This design was run with a modified .lib file in place of the original IHP SG13G2 PDK's. Gate delays, capacitances and power were changed (see the excerpt below), so these are not the results of the original IHP SG13G2. The PDK's .lef, .gds and wire RC files are unchanged.

<file path="src/rtl/traffic_lights_cmd_deframer.sv">
// traffic_lights_cmd_deframer
// Assembles fixed-length byte frames from the host link into single-cycle
// commands for the traffic-light controller. A frame is a header byte
// {sync[4:0], type[2:0]} followed by the 16-bit payload, high byte first.
// Bad headers, illegal types, checksum mismatches and inter-byte stalls
// are dropped and counted.
// Optional feature macro: TL_CMD_CHECKSUM_EN (adds a trailing XOR checksum byte).
module traffic_lights_cmd_deframer #(
    parameter int unsigned BYTE_TIMEOUT = 1000,
    parameter int unsigned MAX_CMD_TYPE = 5,
    parameter logic [4:0]  SYNC_PATTERN = 5'b10100
) (
    input  logic        clk_i,
    input  logic        rst_n_i,
    input  logic [7:0]  byte_data_i,
    input  logic        byte_valid_i,
    output logic        byte_ready_o,
    output logic [2:0]  cmd_type_o,
    output logic        cmd_valid_o,
    output logic [15:0] cmd_data_o,
    output logic        frame_err_o,
    output logic [7:0]  err_cnt_o
);

    // The idle counter fires on the cycle it would reach BYTE_TIMEOUT.
    localparam logic [15:0] TIMEOUT_LAST = 16'(BYTE_TIMEOUT - 1);

    typedef enum logic [2:0] {
        IDLE    = 3'd0,
        DATA_HI = 3'd1,
        DATA_LO = 3'd2,
`ifdef TL_CMD_CHECKSUM_EN
        CHK     = 3'd3,
`endif
        EMIT    = 3'd4
    } state_t;

    state_t      r_state;
    state_t      w_next_state;
    logic [2:0]  r_type;
    logic [7:0]  r_data_hi;
`ifdef TL_CMD_CHECKSUM_EN
    logic [7:0]  r_data_lo;
    logic [7:0]  w_checksum;
`endif
    logic [15:0] r_idle_cnt;
    logic        r_ready;
    logic        r_cmd_valid;
    logic [2:0]  r_cmd_type;
    logic [15:0] r_cmd_data;
    logic        r_frame_err;
    logic [7:0]  r_err_cnt;

    logic        w_hs;
    logic        w_wait;
    logic        w_timeout;
    logic        w_type_legal;
    logic        w_emit;
    logic        w_err;
    logic [15:0] w_frame_data;

    assign w_hs         = byte_valid_i & r_ready;
    assign w_type_legal = ({29'd0, r_type} <= 32'(MAX_CMD_TYPE));
`ifdef TL_CMD_CHECKSUM_EN
    assign w_checksum   = {SYNC_PATTERN, r_type} ^ r_data_hi ^ r_data_lo;
    assign w_wait       = (r_state == DATA_HI) || (r_state == DATA_LO) || (r_state == CHK);
`else
    assign w_wait       = (r_state == DATA_HI) || (r_state == DATA_LO);
`endif
    assign w_timeout    = w_wait && !w_hs && (r_idle_cnt == TIMEOUT_LAST);

    // Next-state decode plus the emit/error decisions that feed the output registers.
    always_comb begin
        w_next_state = r_state;
        w_emit       = 1'b0;
        w_err        = 1'b0;
        w_frame_data = {r_data_hi, byte_data_i};
        case (r_state)
            IDLE: begin
                if (w_hs) begin
                    if (byte_data_i[7:3] == SYNC_PATTERN) begin
                        w_next_state = DATA_HI;
                    end else begin
                        w_err = 1'b1;
                    end
                end
            end
            DATA_HI: begin
                if (w_hs) begin
                    w_next_state = DATA_LO;
                end else if (w_timeout) begin
                    w_next_state = IDLE;
                    w_err        = 1'b1;
                end
            end
            DATA_LO: begin
                if (w_hs) begin
`ifdef TL_CMD_CHECKSUM_EN
                    w_next_state = CHK;
`else
                    w_next_state = EMIT;
                    w_emit       = w_type_legal;
                    w_err        = !w_type_legal;
`endif
                end else if (w_timeout) begin
                    w_next_state = IDLE;
                    w_err        = 1'b1;
                end
            end
`ifdef TL_CMD_CHECKSUM_EN
            CHK: begin
                w_frame_data = {r_data_hi, r_data_lo};
                if (w_hs) begin
                    if (byte_data_i == w_checksum) begin
                        w_next_state = EMIT;
                        w_emit       = w_type_legal;
                        w_err        = !w_type_legal;
                    end else begin
                        w_next_state = IDLE;
                        w_err        = 1'b1;
                    end
                end else if (w_timeout) begin
                    w_next_state = IDLE;
                    w_err        = 1'b1;
                end
            end
`endif
            EMIT: begin
                w_next_state = IDLE;
            end
            default: begin
                w_next_state = IDLE;
            end
        endcase
    end

    // State register and frame field capture.
    always_ff @(posedge clk_i or negedge rst_n_i) begin
        if (!rst_n_i) begin
            r_state   <= IDLE;
            r_type    <= 3'd0;
            r_data_hi <= 8'd0;
`ifdef TL_CMD_CHECKSUM_EN
            r_data_lo <= 8'd0;
`endif
        end else begin
            r_state <= w_next_state;
            if (w_hs && (r_state == IDLE) && (byte_data_i[7:3] == SYNC_PATTERN)) begin
                r_type <= byte_data_i[2:0];
            end
            if (w_hs && (r_state == DATA_HI)) begin
                r_data_hi <= byte_data_i;
            end
`ifdef TL_CMD_CHECKSUM_EN
            if (w_hs && (r_state == DATA_LO)) begin
                r_data_lo <= byte_data_i;
            end
`endif
        end
    end

    // Inter-byte idle counter; restarts on every accepted byte and outside a frame.
    always_ff @(posedge clk_i or negedge rst_n_i) begin
        if (!rst_n_i) begin
            r_idle_cnt <= 16'd0;
        end else if (w_hs || !w_wait || w_timeout) begin
            r_idle_cnt <= 16'd0;
        end else begin
            r_idle_cnt <= r_idle_cnt + 16'd1;
        end
    end

    // Registered outputs: ready, command strobe/payload, error strobe and saturating count.
    always_ff @(posedge clk_i or negedge rst_n_i) begin
        if (!rst_n_i) begin
            r_ready     <= 1'b0;
            r_cmd_valid <= 1'b0;
            r_cmd_type  <= 3'd0;
            r_cmd_data  <= 16'd0;
            r_frame_err <= 1'b0;
            r_err_cnt   <= 8'd0;
        end else begin
            r_ready     <= (w_next_state != EMIT);
            r_cmd_valid <= w_emit;
            if (w_emit) begin
                r_cmd_type <= r_type;
                r_cmd_data <= w_frame_data;
            end
            r_frame_err <= w_err;
            if (w_err && (r_err_cnt != 8'hFF)) begin
                r_err_cnt <= r_err_cnt + 8'd1;
            end
        end
    end

    assign byte_ready_o = r_ready;
    assign cmd_valid_o  = r_cmd_valid;
    assign cmd_type_o   = r_cmd_type;
    assign cmd_data_o   = r_cmd_data;
    assign frame_err_o  = r_frame_err;
    assign err_cnt_o    = r_err_cnt;

endmodule

</file>
<file path="config.mk">
export PLATFORM = ihp-sg13g2
export DESIGN_NAME = traffic_lights_cmd_deframer
export DESIGN_NICKNAME = d
export VERILOG_FILES = /design/src/rtl/traffic_lights_cmd_deframer.sv
export SDC_FILE = /design/constraint.sdc
export NUM_CORES = 1
export LEC_CHECK = 0
export ABC_AREA = 1
export BUFFER_PORTS_ARGS = -buffer_cell sg13g2_buf_2
export CAP_MARGIN = 40
export CORE_MARGIN = 20
export CORE_UTILIZATION = 47
export DETAILED_ROUTE_END_ITERATION = 10
export LIB_FILES = /design/modified/sg13g2_stdcell_typ_1p20V_25C.lib
export MAX_ROUTING_LAYER = Metal4
export PLACE_DENSITY = 0.7
export SLEW_MARGIN = 15
export SYNTH_ARGS = -nofsm -noshare
export SYNTH_HDL_FRONTEND = slang
export SYNTH_SLANG_ARGS = --single-unit
</file>
<file path="constraint.sdc">
create_clock -name clk_i -period 2.2 [get_ports clk_i]
set_input_delay 0.11 -clock clk_i [delete_from_list [all_inputs] [get_ports clk_i]]
set_output_delay 0.11 -clock clk_i [all_outputs]
set_load 0.1 [all_outputs]
</file>
<file path="ihp-sg13g2_excerpts/config.mk">
# Some lines of ihp-sg13g2/config.mk
# A value set with ?= is a default, which the design's own settings replace.
export DONT_USE_CELLS += \
sg13g2_lgcp_1 \
sg13g2_sighold \
sg13g2_slgcp_1 \
sg13g2_dfrbp_2
export CORE_MARGIN ?= 17.5
export PLACE_DENSITY ?= 0.65
export MIN_ROUTING_LAYER    ?= Metal2
export MAX_ROUTING_LAYER    ?= Metal5
</file>
<file path="ihp-sg13g2_excerpts/tech.lef">
# Some lines of ihp-sg13g2/lef/sg13g2_tech.lef
LAYER Metal2
  TYPE ROUTING ;
  DIRECTION VERTICAL ;
  PITCH 0.48 ;
  WIDTH 0.20 ;
END Metal2
LAYER Metal3
  TYPE ROUTING ;
  DIRECTION HORIZONTAL ;
  PITCH 0.42 ;
  WIDTH 0.20 ;
END Metal3
LAYER Metal4
  TYPE ROUTING ;
  DIRECTION VERTICAL ;
  PITCH 0.48 ;
  WIDTH 0.20 ;
END Metal4
LAYER Metal5
  TYPE ROUTING ;
  DIRECTION HORIZONTAL ;
  PITCH 0.42 ;
  WIDTH 0.20 ;
END Metal5
# Some lines of ihp-sg13g2/lef/sg13g2_stdcell.lef
SITE CoreSite
  CLASS CORE ;
  SIZE 0.48 BY 3.78 ;
END CoreSite
</file>
<file path="ihp-sg13g2_excerpts/setRC.tcl">
# Some lines of ihp-sg13g2/setRC.tcl
# kohm/um and pF/um, for estimates until the routed wires are extracted.
set_layer_rc -layer Metal2 -resistance 2.53519E-03 -capacitance 1.69121E-04
set_layer_rc -layer Metal3 -resistance 1.54329E-03 -capacitance 1.82832E-04
set_layer_rc -layer Metal4 -resistance 6.31424E-04 -capacitance 1.66454E-04
set_layer_rc -layer Metal5 -resistance 6.84051E-04 -capacitance 8.57431E-05
set_wire_rc -signal -resistance 2.07259E-03 -capacitance 1.73072E-04
set_wire_rc -clock -resistance 2.48603E-03 -capacitance 1.44812E-04
</file>
<file path="ihp-sg13g2_excerpts/modified/cells.lib">
/* Modified .lib (not the original IHP SG13G2 values) */
/* Excerpt of the modified library that the flow read. Cells: for some kinds of gate, the type with
   the most total area after synthesis of the first run. Some cells of the worst setup path after
   synthesis of the first run are included. Some of that path's arcs have their delay table, with
   only the index points near the path's slews and loads. Where several tables fit an arc's edges,
   the slowest sets its delay; tables that set no delay on this path are left out. Further tables
   are examples, with their first few index points only. Other cells, attributes and tables are
   omitted. */
/* /design/modified/sg13g2_stdcell_typ_1p20V_25C.lib (modified) */
library (sg13g2_stdcell_typ_1p20V_25C) {
  delay_model : table_lookup;
  capacitive_load_unit (1,pf);
  leakage_power_unit : "1pW";
  time_unit : "1ns";
  voltage_unit : "1V";
  nom_voltage : 1.2;
  power_lut_template (POWER_7x7ds1) {
    variable_1 : input_transition_time;
    variable_2 : total_output_net_capacitance;
  }
  lu_table_template (TIMING_DELAY_7x7ds1) {
    variable_1 : input_net_transition;
    variable_2 : total_output_net_capacitance;
  }
  power_lut_template (passive_POWER_7x1ds1) {
    variable_1 : input_transition_time;
  }
  cell (sg13g2_a21oi_1) {
    area : 9.072;
    cell_leakage_power : 114.477;
    pin (Y) {
      direction : "output";
      function : "!((A1*A2)+B1)";
      max_capacitance : 0.3;
      timing () {
        related_pin : "A2";
        timing_sense : negative_unate;
        timing_type : combinational;
        cell_fall (TIMING_DELAY_7x7ds1) {
          index_1 ("0.0186, 0.0966");
          index_2 ("0.001, 0.0234, 0.039");
          values ( \
            "0.0419773, 0.132713, 0.194163", \
            "0.0696242, 0.16856, 0.230519" \
          );
        }
      }
    }
    pin (A1) {
      direction : "input";
      capacitance : 0.00280295;
      rise_capacitance : 0.00277691;
      fall_capacitance : 0.00282899;
    }
    pin (A2) {
      direction : "input";
      capacitance : 0.00283603;
      rise_capacitance : 0.00287911;
      fall_capacitance : 0.00279294;
    }
    pin (B1) {
      direction : "input";
      capacitance : 0.00267681;
      rise_capacitance : 0.00274238;
      fall_capacitance : 0.00261124;
    }
  }
  cell (sg13g2_and2_1) {
    area : 9.072;
    cell_leakage_power : 96.327;
    pin (X) {
      direction : "output";
      function : "(A*B)";
      max_capacitance : 0.3;
      timing () {
        related_pin : "A";
        timing_sense : positive_unate;
        timing_type : combinational;
        cell_rise (TIMING_DELAY_7x7ds1) {
          index_1 ("0.0186, 0.0966, 0.174");
          index_2 ("0.001, 0.0234, 0.039");
          values ( \
            "0.0722643, 0.147239, 0.194876", \
            "0.107351, 0.183387, 0.23094", \
            "0.130376, 0.207313, 0.255112" \
          );
        }
      }
    }
    pin (A) {
      direction : "input";
      capacitance : 0.00259341;
      rise_capacitance : 0.00259526;
      fall_capacitance : 0.00259155;
    }
    pin (B) {
      direction : "input";
      capacitance : 0.00258684;
      rise_capacitance : 0.00264129;
      fall_capacitance : 0.00253239;
    }
  }
  cell (sg13g2_buf_1) {
    area : 7.2576;
    cell_leakage_power : 78.3251;
    pin (X) {
      direction : "output";
      function : "A";
      max_capacitance : 0.3;
      timing () {
        related_pin : "A";
        timing_sense : positive_unate;
        timing_type : combinational;
        cell_rise (TIMING_DELAY_7x7ds1) {
          index_1 ("0.0186, 0.0966, 0.174");
          index_2 ("0.001, 0.0234, 0.039");
          values ( \
            "0.0432398, 0.100324, 0.138235", \
            "0.0721876, 0.129828, 0.167801", \
            "0.0902956, 0.148578, 0.186478" \
          );
        }
      }
    }
    pin (A) {
      direction : "input";
      capacitance : 0.0026029;
      rise_capacitance : 0.00263664;
      fall_capacitance : 0.00256916;
    }
  }
  cell (sg13g2_dfrbpq_1) {
    area : 48.9888;
    cell_leakage_power : 444.149;
    pin (Q) {
      direction : "output";
      function : "IQ";
      max_capacitance : 0.3;
      timing () {
        related_pin : "CLK";
        timing_sense : non_unate;
        timing_type : rising_edge;
        cell_rise (TIMING_DELAY_7x7ds1) {
          index_1 ("0.0186, 0.0966, 0.174");
          index_2 ("0.108, 0.18, 0.3");
          values ( \
            "0.529289, 0.760335, 1.14523", \
            "0.57335, 0.804542, 1.19019", \
            "0.602917, 0.834018, 1.22128" \
          );
        }
      }
    }
    pin (CLK) {
      direction : "input";
      capacitance : 0.00382216;
      rise_capacitance : 0.0040977;
      fall_capacitance : 0.00350069;
      internal_power () {
        rise_power (passive_POWER_7x1ds1) {
          index_1 ("0.0186, 0.0966, 0.174");
          values ( \
            "0.0180063, 0.0173766, 0.0174196" \
          );
        }
      }
    }
    pin (D) {
      direction : "input";
      capacitance : 0.00195908;
      rise_capacitance : 0.00194515;
      fall_capacitance : 0.00197301;
    }
    pin (RESET_B) {
      direction : "input";
      capacitance : 0.00701959;
      rise_capacitance : 0.00703329;
      fall_capacitance : 0.00700816;
    }
    ff (IQ,IQN) {
      clear : "RESET_B'";
      clocked_on : "CLK";
      next_state : "D";
    }
  }
  cell (sg13g2_inv_1) {
    area : 5.4432;
    cell_leakage_power : 61.7431;
    pin (Y) {
      direction : "output";
      function : "!(A)";
      max_capacitance : 0.3;
      timing () {
        related_pin : "A";
        timing_sense : negative_unate;
        timing_type : combinational;
        cell_fall (TIMING_DELAY_7x7ds1) {
          index_1 ("0.0186, 0.0966, 0.174");
          index_2 ("0.001, 0.0234");
          values ( \
            "0.0250536, 0.0909067", \
            "0.0500021, 0.148491", \
            "0.0635126, 0.191388" \
          );
        }
      }
      internal_power () {
        related_pin : "A";
        rise_power (POWER_7x7ds1) {
          index_1 ("0.0186, 0.0966, 0.174");
          index_2 ("0.001, 0.0234, 0.039");
          values ( \
            "0.00244458, 0.00314357, 0.00313396", \
            "0.00244385, 0.00275447, 0.00287789", \
            "0.00273925, 0.00266479, 0.00273935" \
          );
        }
      }
    }
    pin (A) {
      direction : "input";
      capacitance : 0.00312552;
      rise_capacitance : 0.00318193;
      fall_capacitance : 0.00306912;
    }
  }
  cell (sg13g2_mux2_1) {
    area : 18.144;
    cell_leakage_power : 344.875;
    pin (X) {
      direction : "output";
      function : "(!S*A0)+(S*A1)";
      max_capacitance : 0.3;
      timing () {
        related_pin : "A0";
        timing_sense : positive_unate;
        timing_type : combinational;
        cell_rise (TIMING_DELAY_7x7ds1) {
          index_1 ("0.0186, 0.0966, 0.174");
          index_2 ("0.001, 0.0234");
          values ( \
            "0.101869, 0.192928", \
            "0.147661, 0.239148", \
            "0.178822, 0.271461" \
          );
        }
      }
    }
    pin (A0) {
      direction : "input";
      capacitance : 0.00330885;
      rise_capacitance : 0.00335938;
      fall_capacitance : 0.00325832;
    }
    pin (A1) {
      direction : "input";
      capacitance : 0.00343269;
      rise_capacitance : 0.00348301;
      fall_capacitance : 0.00338236;
    }
    pin (S) {
      direction : "input";
      capacitance : 0.00600987;
      rise_capacitance : 0.00606494;
      fall_capacitance : 0.0059548;
    }
  }
  cell (sg13g2_nand2_1) {
    area : 7.2576;
    cell_leakage_power : 59.3093;
    pin (Y) {
      direction : "output";
      function : "!(A*B)";
      max_capacitance : 0.3;
      timing () {
        related_pin : "B";
        timing_sense : negative_unate;
        timing_type : combinational;
        cell_fall (TIMING_DELAY_7x7ds1) {
          index_1 ("0.174, 0.3294, 0.6408, 1.263");
          index_2 ("0.001, 0.0234");
          values ( \
            "0.0917243, 0.243485", \
            "0.114493, 0.307007", \
            "0.144739, 0.405846", \
            "0.187719, 0.551982" \
          );
        }
      }
    }
    pin (A) {
      direction : "input";
      capacitance : 0.00386715;
      rise_capacitance : 0.00392304;
      fall_capacitance : 0.00381125;
    }
    pin (B) {
      direction : "input";
      capacitance : 0.00399068;
      rise_capacitance : 0.00414868;
      fall_capacitance : 0.00383267;
    }
  }
  cell (sg13g2_nor2_1) {
    area : 7.2576;
    cell_leakage_power : 101.167;
    pin (Y) {
      direction : "output";
      function : "!(A+B)";
      max_capacitance : 0.3;
      internal_power () {
        related_pin : "B";
        rise_power (POWER_7x7ds1) {
          index_1 ("0.0186, 0.0966, 0.174");
          index_2 ("0.001, 0.0234");
          values ( \
            "0.00360701, 0.00428166", \
            "0.00347231, 0.00387265", \
            "0.00372113, 0.00383694" \
          );
        }
      }
    }
    pin (A) {
      direction : "input";
      capacitance : 0.00377044;
      rise_capacitance : 0.0037351;
      fall_capacitance : 0.00380578;
    }
    pin (B) {
      direction : "input";
      capacitance : 0.00361963;
      rise_capacitance : 0.00371103;
      fall_capacitance : 0.00352822;
    }
  }
  cell (sg13g2_nor3_1) {
    area : 9.072;
    pin (Y) {
      direction : "output";
      function : "!(A+B+C)";
      max_capacitance : 0.3;
      timing () {
        related_pin : "C";
        timing_sense : negative_unate;
        timing_type : combinational;
        cell_rise (TIMING_DELAY_7x7ds1) {
          index_1 ("0.0966, 0.174");
          index_2 ("0.001, 0.0234");
          values ( \
            "0.0863222, 0.308146", \
            "0.10411, 0.340899" \
          );
        }
      }
    }
    pin (A) {
      direction : "input";
      capacitance : 0.00373362;
      rise_capacitance : 0.00368296;
      fall_capacitance : 0.00378426;
    }
    pin (B) {
      direction : "input";
      capacitance : 0.0037476;
      rise_capacitance : 0.00373569;
      fall_capacitance : 0.00375953;
    }
    pin (C) {
      direction : "input";
      capacitance : 0.00359446;
      rise_capacitance : 0.00369046;
      fall_capacitance : 0.00349846;
    }
  }
  cell (sg13g2_o21ai_1) {
    area : 9.072;
    cell_leakage_power : 169.698;
    pin (Y) {
      direction : "output";
      function : "!((A1+A2)*B1)";
      max_capacitance : 0.3;
      timing () {
        related_pin : "A1";
        timing_sense : negative_unate;
        timing_type : combinational;
        cell_rise (TIMING_DELAY_7x7ds1) {
          index_1 ("0.0186, 0.0966");
          index_2 ("0.001, 0.0234");
          values ( \
            "0.0748625, 0.250462", \
            "0.10679, 0.286756" \
          );
        }
      }
    }
    pin (A1) {
      direction : "input";
      capacitance : 0.0043493;
      rise_capacitance : 0.00446879;
      fall_capacitance : 0.00422981;
    }
    pin (A2) {
      direction : "input";
      capacitance : 0.00430937;
      rise_capacitance : 0.00455053;
      fall_capacitance : 0.00406822;
    }
    pin (B1) {
      direction : "input";
      capacitance : 0.00414042;
      rise_capacitance : 0.00425651;
      fall_capacitance : 0.00402434;
    }
  }
  cell (sg13g2_xnor2_1) {
    area : 14.5152;
    cell_leakage_power : 142.18;
    pin (Y) {
      direction : "output";
      function : "!(A^B)";
      max_capacitance : 0.3;
      timing () {
        related_pin : "B";
        timing_sense : positive_unate;
        timing_type : combinational;
        when : "A";
        cell_rise (TIMING_DELAY_7x7ds1) {
          index_1 ("0.0186, 0.0966, 0.174, 0.3294");
          index_2 ("0.001, 0.0234, 0.039");
          values ( \
            "0.0585418, 0.116011, 0.152825", \
            "0.0862847, 0.145049, 0.182206", \
            "0.104644, 0.164177, 0.201513", \
            "0.130576, 0.192257, 0.229413" \
          );
        }
      }
    }
    pin (A) {
      direction : "input";
      capacitance : 0.00550935;
      rise_capacitance : 0.00554188;
      fall_capacitance : 0.00547683;
    }
    pin (B) {
      direction : "input";
      capacitance : 0.00498654;
      rise_capacitance : 0.00500742;
      fall_capacitance : 0.00496567;
    }
  }
}
</file>
Results with the modified .lib:
The excerpt's cells in the synthesized netlist of the first run
Instances and area
  dfrbpq_1: count 60, area 2939.3 um^2
  nor2_1: count 48, area 348.4 um^2
  inv_1: count 44, area 239.5 um^2
  a21oi_1: count 26, area 235.9 um^2
  mux2_1: count 11, area 199.6 um^2
  nor3_1: count 18, area 163.3 um^2
  nand2_1: count 13, area 94.3 um^2
  xnor2_1: count 6, area 87.1 um^2
  buf_1: count 4, area 29.0 um^2
  and2_1: count 1, area 9.1 um^2
  o21ai_1: count 1, area 9.1 um^2
  types not in the excerpt (9): count 20, area 232.2 um^2
  total: count 252, area 4586.8 um^2

Slew, load and delay along the worst setup path after synthesis of the first run
No wires, ideal clock.
Start of the path
  kind: reg-to-reg
  launch clock arrival: 0.0000 ns
Arcs
  dfrbpq_1: arc CLK -> Q, edge in and out rise -> rise, slew at the input 0.0000 ns, output load 0.1127 pF, cell delay 0.5339 ns
  nand2_1: arc B -> Y, edge in and out rise -> fall, slew at the input 0.5351 ns, output load 0.0073 pF, cell delay 0.2014 ns
  nor3_1: arc C -> Y, edge in and out fall -> rise, slew at the input 0.1569 ns, output load 0.0073 pF, cell delay 0.1662 ns
  inv_1: arc A -> Y, edge in and out rise -> fall, slew at the input 0.1594 ns, output load 0.0035 pF, cell delay 0.0748 ns
  nor2_1: arc B -> Y, edge in and out fall -> rise, slew at the input 0.0528 ns, output load 0.0067 pF, cell delay 0.0873 ns
  and2_1: arc A -> X, edge in and out rise -> rise, slew at the input 0.0881 ns, output load 0.0076 pF, cell delay 0.1260 ns
  nand2_1: arc A -> Y, edge in and out rise -> fall, slew at the input 0.0610 ns, output load 0.0031 pF, cell delay 0.0647 ns
  inv_1: arc A -> Y, edge in and out fall -> rise, slew at the input 0.1108 ns, output load 0.0092 pF, cell delay 0.0949 ns
  a21oi_1: arc A2 -> Y, edge in and out rise -> fall, slew at the input 0.0775 ns, output load 0.0185 pF, cell delay 0.1385 ns
  inv_1: arc A -> Y, edge in and out fall -> rise, slew at the input 0.2023 ns, output load 0.0062 pF, cell delay 0.1000 ns
  nor2_1: arc B -> Y, edge in and out rise -> fall, slew at the input 0.0821 ns, output load 0.0126 pF, cell delay 0.0826 ns
  nand2_1: arc A -> Y, edge in and out fall -> rise, slew at the input 0.0758 ns, output load 0.0050 pF, cell delay 0.0650 ns
  xnor2_1: arc B -> Y, edge in and out rise -> rise, slew at the input 0.1149 ns, output load 0.0032 pF, cell delay 0.0964 ns
  inv_1: arc A -> Y, edge in and out rise -> fall, slew at the input 0.0633 ns, output load 0.0020 pF, cell delay 0.0430 ns
End of the path
  arrival time: 1.8747 ns
  required time: 2.0604 ns
  path slack: 0.1858 ns

Results with the modified .lib:
==> results of run 1 <==
## logic make-up after synthesis
group | count (synthesis)
buf+inv | 48
flops | 60
xor+xnor | 7
compound gates | 29
mux | 11
simple gates | 97
## state kept, by name (all words and copies together), names as in the netlist
name	count
err_cnt_o	8
cmd_data_o	16
cmd_valid_o	1
r_data_hi	8
r_idle_cnt	16
r_state	3
cmd_type_o	3
frame_err_o	1
byte_ready_o	1
r_type	3
## worst min-delay path by stage
stage	start	cells after the start	endpoint
5_1_grt	byte_data_i[5]	3	cmd_data_o[5]$_DFFE_PN0P_
2_1_floorplan	rst_n_i	0	byte_ready_o$_DFF_PN0_
6_report	byte_data_i[7]	3	r_data_hi[7]$_DFFE_PN0P_
3_5_place_dp	byte_data_i[4]	3	r_data_hi[4]$_DFFE_PN0P_
4_1_cts	byte_data_i[7]	3	r_data_hi[7]$_DFFE_PN0P_
3_3_place_gp	err_cnt_o[5]$_DFFE_PN0P_	1	err_cnt_o[5]$_DFFE_PN0P_
## final cells by class
type / count / area [um^2]
Clock buffer: 21 / 450
Fill cell: 472 / 3780
Inverter: 44 / 240
Multi-Input combinational cell: 144 / 1380
Sequential cell: 60 / 2940
Timing Repair Buffer: 59 / 510
## layout by cell type (no fill, tap or decap), drive strengths merged
cell / count
nand4: 2
nand2: 14
and2: 1
nor4: 2
o21ai: 1
nand3: 5
mux2: 11
xor2: 1
buf: 79
dfrbpq: 60
nor2b: 2
a21o: 2
inv: 44
a21oi: 26
nand3b: 2
nor2: 48
dlygate4sd3: 1
xnor2: 6
nor3: 21
## power by group through the flow
stage               logic [W]  registers (W)  clock network (W)
finish                0.00103        0.00301            0.00149
detailed placement    0.00104        0.00304                  0
global route          0.00108        0.00303            0.00156
CTS                   0.00105        0.00302            0.00151
floorplan            0.000197        0.00359                  0
global placement      0.00103        0.00303                  0
## routing by layer
layer / share of wire / routed length [um] / track usage / vias up
Metal1: - / - / - / 1004
Metal2: 0.58 / 4250 / 0.145 / 822
Metal3: 0.41 / 3020 / 0.0831 / 27
Metal4: 0.0090 / 66 / 0 / 0
Metal5: 0 / 0 / - / -
## metrics by stage
stage                     cells  worst slack (ns)  instance area [um^2]  power [W]  hold slack (ns)
after global routing        328            0.0522                  5520    0.00566          0.00237
after floorplan             252             0.186                  4590    0.00379            0.223
after CTS                   328             0.221                  5520    0.00557          0.00232
final                       328             0.222                  5520    0.00554           0.0155
after global placement      306             0.324                  5050    0.00406            0.313
after detailed placement    306             0.237                  5050    0.00408            0.320
## worst max-delay path, cell delays in order (launching register included)
cell,delay [ns]
dfrbpq_1,0.24
nand2_2,0.11
nor3_2,0.15
nand3_1,0.29
nor3_2,0.21
nand3_1,0.25
nor3_2,0.21
nand3_1,0.19
xnor2_1,0.12
nor2b_1,0.07
## timing repair
item                                    in CTS  in global routing
endpoints found under the setup margin       0                  0
hold endpoints to repair                     1                  0
hold buffers                                 1                  0
==> metrics.cfg, run 1 <==
[status]
status=complete, but fails checks
violations=max-fanout violations

[synthesis]
synth.area.top_cells=dfrbpq_1 (64%), nor2_1 (7.6%), inv_1 (5.2%)
synth-seq-cells=60
syn-num-nets=263
yosysMostFrequentCell=dfrbpq_1
synth_area_mm2=0.00459
yosysWarnings=1
yosys.area.top_type=dfrbpq_1
synthXorXnorAreaFrac=0.0222
synth_comb_area_leader=simple AND/OR/NAND/NOR gates
synth.area.mux_share=0.0435
yosysSeqAreaShare=0.641
ys_types=20
postSynthCellCount=252
synthSimpleGateAreaFrac=0.176
avgSynthCellArea_um2=18.2
synth_common_cells=dfrbpq_1 (60), nor2_1 (48), inv_1 (44), a21oi_1 (26), nor3_1 (18)
synth_flop_cell=dfrbpq_1
synth_top_area_frac=0.641
synth_compound_area_frac=0.0589

[setup_path]
cp_data_arrival_time_ns=2.13
cp_data_required_time_ns=2.35
r2r-end=r_idle_cnt[15]$_DFF_PN0_
reg2reg_from=r_idle_cnt[0]$_DFF_PN0_
worstPathMaxFanout=4
r2r_cells=9
cp-start-kind=flip-flop
crit_start=r_idle_cnt[0]$_DFF_PN0_
rrSetupSlack_ns=0.22
crit_type=flip-flop to flip-flop
end_kind=flip-flop
setup.worst_path.end=r_idle_cnt[15]$_DFF_PN0_

[power]
ir_drop_mv=8.46
p_clk_frac=0.269
p_seq_frac=0.544
p_leak_nw=207
swShare=0.214
powerDensity_mw_per_mm2=1000
p_switching_w=0.00118
combPwrFrac=0.187
power.internal_w=0.00436

[die]
die_w_um=139
io-pin-count=41
fp.dieArea_mm2=0.0193
die_h_um=139
well_tap_count=0
start_util=0.493
core_region_area_mm2=0.00930
rows=25

[detailed_routing]
routed_wl_um=7330
drc=0
vias=1853
drt-pass1-iter-count=4
drtIter0Drc=145
viasPerCell=5.65
ant_nets=0
routed_wire_length_per_instance_um=22.4

[global_routing]
overflow=0
grt_pass1_vias=1955
grt_pass1_wl_um=11600
grt_max_degree=17
antenna_found_initial=0
track_usage=0.0767

[cts]
cts_setup_buffers=0
htreeDepth=4
cts_resized=0
cts_sinks=60
cts_made_buffers=17
clock_path_buffers=2
root_buffer=buf_4
clkTransAtPathRegs_ns=0.03
cts_tree=built
worstSkewPairLatency_ns=0.30

[sta]
drv_slew=0
tns_ns=0
finalCritPeriodShare=0.899
period_needed_ns=1.98
drv_fanout=1
worstMarginPinSlew_ns=0.337
clock_skew_ns=0.00581
fmax_mhz=506
rsz0062_at_grt=false
hold_viol=0
finalSetupViolations=0
maxSlewHeadroom=0.865

[run]
cap_violations=0

[hold_path]
min_path_type=input pin to flip-flop

[finish]
final_util=0.593
area_delta_synth_final_pct=20.3
drive_gt1_frac=0.198
final_nets=337
diodes=0

[place]
gp_congestion=0.596
dp.final_hpwl_um=5560
io_buffer_count=40

No activity file was read; power rests on OpenSTA's default activity.
==> run 2: changes to the inputs <==
==> constraint.sdc (replaced) <==
create_clock -name clk_i -period 2.2 [get_ports clk_i]
set_input_delay 0.44 -clock clk_i [delete_from_list [all_inputs] [get_ports clk_i]]
set_output_delay 0.44 -clock clk_i [all_outputs]
set_load 0.1 [all_outputs]
Results with the modified .lib:
==> run 2 against run 1 <==
Net effect: the run still ends with max-fanout violations unresolved; critical path depth grew 1; setup slack gained 0.14 ns; register-to-register slack better by 0.14 ns; largest power group unchanged; via count down 1.2%; sequential share of layout area grew 0.070 points; worst hold slack better by 0.32 ns; core utilization decreased by 0.078 points; die area unchanged; global-route usage shrank 0.22 points.
==> metrics.cfg, run 2 (synthesis results as in run 1) <==
[cts]
cts_sinks=60
clock_path_buffers=2
cts_made_buffers=17
holdBufCountCts=0
clkTransAtPathRegs_ns=0.03
root_buffer=buf_4
worstSkewPairLatency_ns=0.30
cts_setup_buffers=0
cts_resized=0
htreeDepth=4
cts_tree=built

[die]
well_tap_count=0
core_region_area_mm2=0.00930
die_w_um=139
die_h_um=139
fp.dieArea_mm2=0.0193
start_util=0.493
rows=25
io-pin-count=41

[global_routing]
grt_pass1_wl_um=11400
antenna_found_initial=0
grt_max_degree=17
track_usage=0.0745
overflow=0
grt_pass1_vias=1894

[sta]
drv_fanout=1
drv_slew=0
rsz0062_at_grt=false
tns_ns=0
clock_skew_ns=0.00427
finalCritPeriodShare=0.833
finalSetupViolations=0
fmax_mhz=546
hold_viol=0
period_needed_ns=1.83
worstMarginPinSlew_ns=0.319
maxSlewHeadroom=0.873
whs_ns=0.336

[finish]
drive_gt1_frac=0.201
fillers=478
area_delta_synth_final_pct=20.1
final_common_cell=dfrbpq_1
final_util=0.593
final_nets=337
diodes=0
most-common-layout-cells=dfrbpq_1 (60), nor2_1 (48), inv_1 (44)

[power]
powerDensity_mw_per_mm2=1000
power.total_w=0.00553
p_leak_nw=207
ir_drop_mv=10.5

[setup_path]
crit_path_max_incr_delay_ns=0.24
cp-start-kind=flip-flop
crit_top_cell=nor3_2
end_kind=flip-flop
crit_type=flip-flop to flip-flop
r2r_cells=10
crit_start=r_idle_cnt[0]$_DFF_PN0_
worstPathMaxFanout=4
reg2reg_from=r_idle_cnt[0]$_DFF_PN0_
crit_path_top_delay_cell=dfrbpq_1
cp_data_required_time_ns=2.34
path_cells=nand2_2 -> nor3_2 -> nand3_1 -> nor3_2 -> nand3_1 -> nor3_2 -> nand2_1 -> inv_1 -> nor2_1 -> nor3_1
r2r-end=r_idle_cnt[14]$_DFF_PN0_
rrSetupSlack_ns=0.37
cp_data_arrival_time_ns=1.97
setup.worst_path.end=r_idle_cnt[14]$_DFF_PN0_

[detailed_routing]
highest_layer=Metal4
viasPerCell=5.58
routed_wire_length_per_instance_um=21.5
wl_metal3_um=3000
vias=1830
drt-pass1-iter-count=4
route.metal4.wl_um=81
routed_wl_um=7050
drc=0
wl_metal2_um=3970
drtIter0Drc=74
ant_nets=0

[hold_path]
hp-start=err_cnt_o[0]$_DFFE_PN0P_
min_path_type=flip-flop to flip-flop

[status]
violations=max-fanout violations
status=complete, but fails checks

[place]
dp.final_hpwl_um=5510
io_buffer_count=40
gp_congestion=0.595

[run]
cap_violations=0

## run 2: layout make-up
class,count,area [um^2],share of cell area
sequential,60,2940,0.533
multi-input combinational,144,1380,0.250
timing repair buffer,59,503,0.0912
clock buffer,21,450,0.0817
inverter,44,240,0.0435
## run 2: worst max-delay path, delay by kind of cell, from the launching register on
kind                   cells  cell delay, ns
and+or+nand+nor            9            1.34
DFF                        1            0.24
buffers and inverters      1            0.09
## run 2: worst min-delay path by stage
stage                                    end  depth (start not counted)
floorplan            r_idle_cnt[7]$_DFF_PN0_                          2
global placement    err_cnt_o[4]$_DFFE_PN0P_                          1
detailed placement  err_cnt_o[0]$_DFFE_PN0P_                          1
CTS                 r_data_hi[3]$_DFFE_PN0P_                          3
global route        r_data_hi[3]$_DFFE_PN0P_                          3
finish              err_cnt_o[0]$_DFFE_PN0P_                          1
## run 2: metrics by stage
stage / area [um^2] / cells / worst slack (ns)
after global placement: 5060 / 307 / 0.434
after global routing: 5510 / 328 / 0.152
after detailed placement: 5060 / 307 / 0.384
after CTS: 5510 / 328 / 0.377
after floorplan: 4590 / 252 / 0.186
final: 5510 / 328 / 0.367
## run 2: where the power goes
part           internal (W)  switching [W]
Combinational      0.000305       0.000724
Clock               0.00113       0.000357
Sequential          0.00292      0.0000925
Total               0.00435        0.00117
## run 2: metal layers
metal,vias to the layer above,global-route usage
Metal1,1010,-
Metal2,799,0.143
Metal3,21,0.0789
Metal4,0,0
Metal5,-,-
==> run 3: changes to the inputs <==
ABC_AREA = 0   (was 1)
PLACE_DENSITY = 0.72   (was 0.7)
clock period = 1.65 ns   (was 2.2 ns; I/O delays follow)
Results with the modified .lib:
==> run 3 against run 2 <==
Net effect: the run still ends with max-fanout violations unresolved; largest cell class unchanged; die area increased by 2.6%; area after synthesis increased by 3.6%; cell count decreased by 4.6%; count of clock-buffer cells in the layout up 9; combinational power is 9% higher; core utilization increased by 1.8 points.
==> metrics.cfg, run 3 <==
[finish]
area_delta_synth_final_pct=21.8
diodes=0
final_util=0.611
drive_gt1_frac=0.243
final_nets=313
fillers=476
fin_cells=313
most-common-layout-cells=dfrbpq_1 (54), buf_2 (44), buf_1 (30)
final_common_cell=dfrbpq_1

[setup_path]
worstPathMaxFanout=5
cp_data_arrival_time_ns=1.61
cp_data_required_time_ns=1.80
crit_type=flip-flop to flip-flop
rrSetupSlack_ns=0.19
end_kind=flip-flop
cp-start-kind=flip-flop

[synthesis]
synth_comb_area_leader=simple AND/OR/NAND/NOR gates
yosysSeqAreaShare=0.618
synthXorXnorAreaFrac=0.0519
synth_common_cells=dfrbpq_1 (60), mux2_1 (29), nor2_1 (22), nand2_1 (16), nand3_1 (11)
synth-seq-cells=60
avgSynthCellArea_um2=21.2
synth_flop_cell=dfrbpq_1
ys_types=24
yosysWarnings=1
synth_compound_area_frac=0.0309
synthSimpleGateAreaFrac=0.168
synth.area.mux_share=0.111
synth_area_mm2=0.00475
yosysMostFrequentCell=dfrbpq_1
postSynthCellCount=224
synth_top_area_frac=0.618
yosys.area.top_type=dfrbpq_1
synth.area.top_cells=dfrbpq_1 (62%), mux2_1 (11%), nor2_1 (3.4%)
syn-num-nets=235

[hold_path]
min_path_type=input pin to flip-flop

[global_routing]
overflow=0
track_usage=0.0788
grt_max_degree=17
grt_pass1_wl_um=12100
antenna_found_initial=0
grt_pass1_vias=1942

[sta]
worstMarginPinSlew_ns=0.253
period_needed_ns=1.46
fmax_mhz=686
rsz0062_at_grt=false
drv_slew=0
drv_fanout=1
finalSetupViolations=0
finalCritPeriodShare=0.883
hold_viol=0
maxSlewHeadroom=0.899
clock_skew_ns=0.00429

[die]
start_util=0.501
rows=25
io-pin-count=41
die_w_um=141
fp.dieArea_mm2=0.0198
well_tap_count=0
core_region_area_mm2=0.00948
die_h_um=141

[run]
cap_violations=0

[cts]
cts_made_buffers=17
cts_sinks=60
htreeDepth=4
root_buffer=buf_4
cts_setup_buffers=0
clkTransAtPathRegs_ns=0.03
worstSkewPairLatency_ns=0.30
holdBufCountCts=0
cts_tree=built
cts_resized=0
clock_path_buffers=2

[power]
combPwrFrac=0.157
power.internal_w=0.00573
power.total_w=0.00711
p_seq_frac=0.543
powerDensity_mw_per_mm2=1230
p_switching_w=0.00138
ir_drop_mv=10.4
p_leak_nw=204
p_clk_frac=0.300
swShare=0.194

[place]
place_inst=283
dp.final_hpwl_um=5630
io_buffer_count=40
gp_congestion=0.598

[detailed_routing]
viasPerCell=5.84
routed_wl_um=7640
drtIter0Drc=88
vias=1827
routed_wire_length_per_instance_um=24.4
ant_nets=0
drt-pass1-iter-count=4
drc=0

[status]
status=complete, but fails checks
violations=max-fanout violations

## run 3: layer usage
metal / wire (um) / global-route usage / vias up
Metal1: - / - / 987
Metal2: 4420 / 0.149 / 830
Metal3: 3190 / 0.0854 / 10
Metal4: 23 / 0 / 0
Metal5: 0 / - / -
## run 3: area by class of cell
class	count	area, um^2	area share
inverters	10	54.4	0.00940
clock buffers	30	515	0.0890
repair buffers	65	552	0.0953
flip-flops and latches	60	2950	0.510
multi-input cells	148	1720	0.297
## run 3: per-stage QoR
step / cell area, um^2 / hold WS (ns) / setup slack, ns / TNS, ns
2_1_floorplan: 4760 / 0.330 / -0.0179 / -0.0179
3_3_place_gp: 5270 / 0.332 / 0.178 / 0
3_5_place_dp: 5270 / 0.325 / 0.129 / 0
4_1_cts: 5790 / 0.226 / 0.177 / 0
5_1_grt: 5790 / 0.227 / 0.0678 / 0
6_report: 5790 / 0.241 / 0.192 / 0
## run 3: logic make-up after synthesis
family | after synthesis
compound gates | 15
mux | 29
simple gates | 87
xor+xnor | 17
flops | 60
buf+inv | 16
## run 3: worst paths after layout
path | from | depth (start not counted) | endpoint
min in group asynchronous | rst_n_i | 2 | r_idle_cnt[13]$_DFF_PN0_
min | byte_data_i[2] | 3 | r_type[2]$_DFFE_PN0P_
max reg2reg | r_idle_cnt[8]$_DFF_PN0_ | 6 | err_cnt_o[6]$_DFFE_PN0P_
max | r_idle_cnt[8]$_DFF_PN0_ | 6 | err_cnt_o[6]$_DFFE_PN0P_
max in group asynchronous | rst_n_i | 3 | cmd_data_o[13]$_DFFE_PN0P_
min reg2reg | r_idle_cnt[6]$_DFF_PN0_ | 2 | r_idle_cnt[6]$_DFF_PN0_
## run 3: worst max-delay path, cell delays in order, from the launching register on
cell      delay (ns)
dfrbpq_1        0.28
nand3_1         0.18
nor4_2          0.19
nand4_1         0.18
buf_1           0.15
a21oi_2         0.10
mux2_1          0.24
## run 3: power groups by stage
stage               Sequential (W)  Combinational, W  Clock [W]
global route               0.00388           0.00116    0.00221
floorplan                  0.00444          0.000263          0
CTS                        0.00387           0.00113    0.00216
global placement           0.00388           0.00111          0
finish                     0.00386           0.00112    0.00213
detailed placement         0.00389           0.00112          0
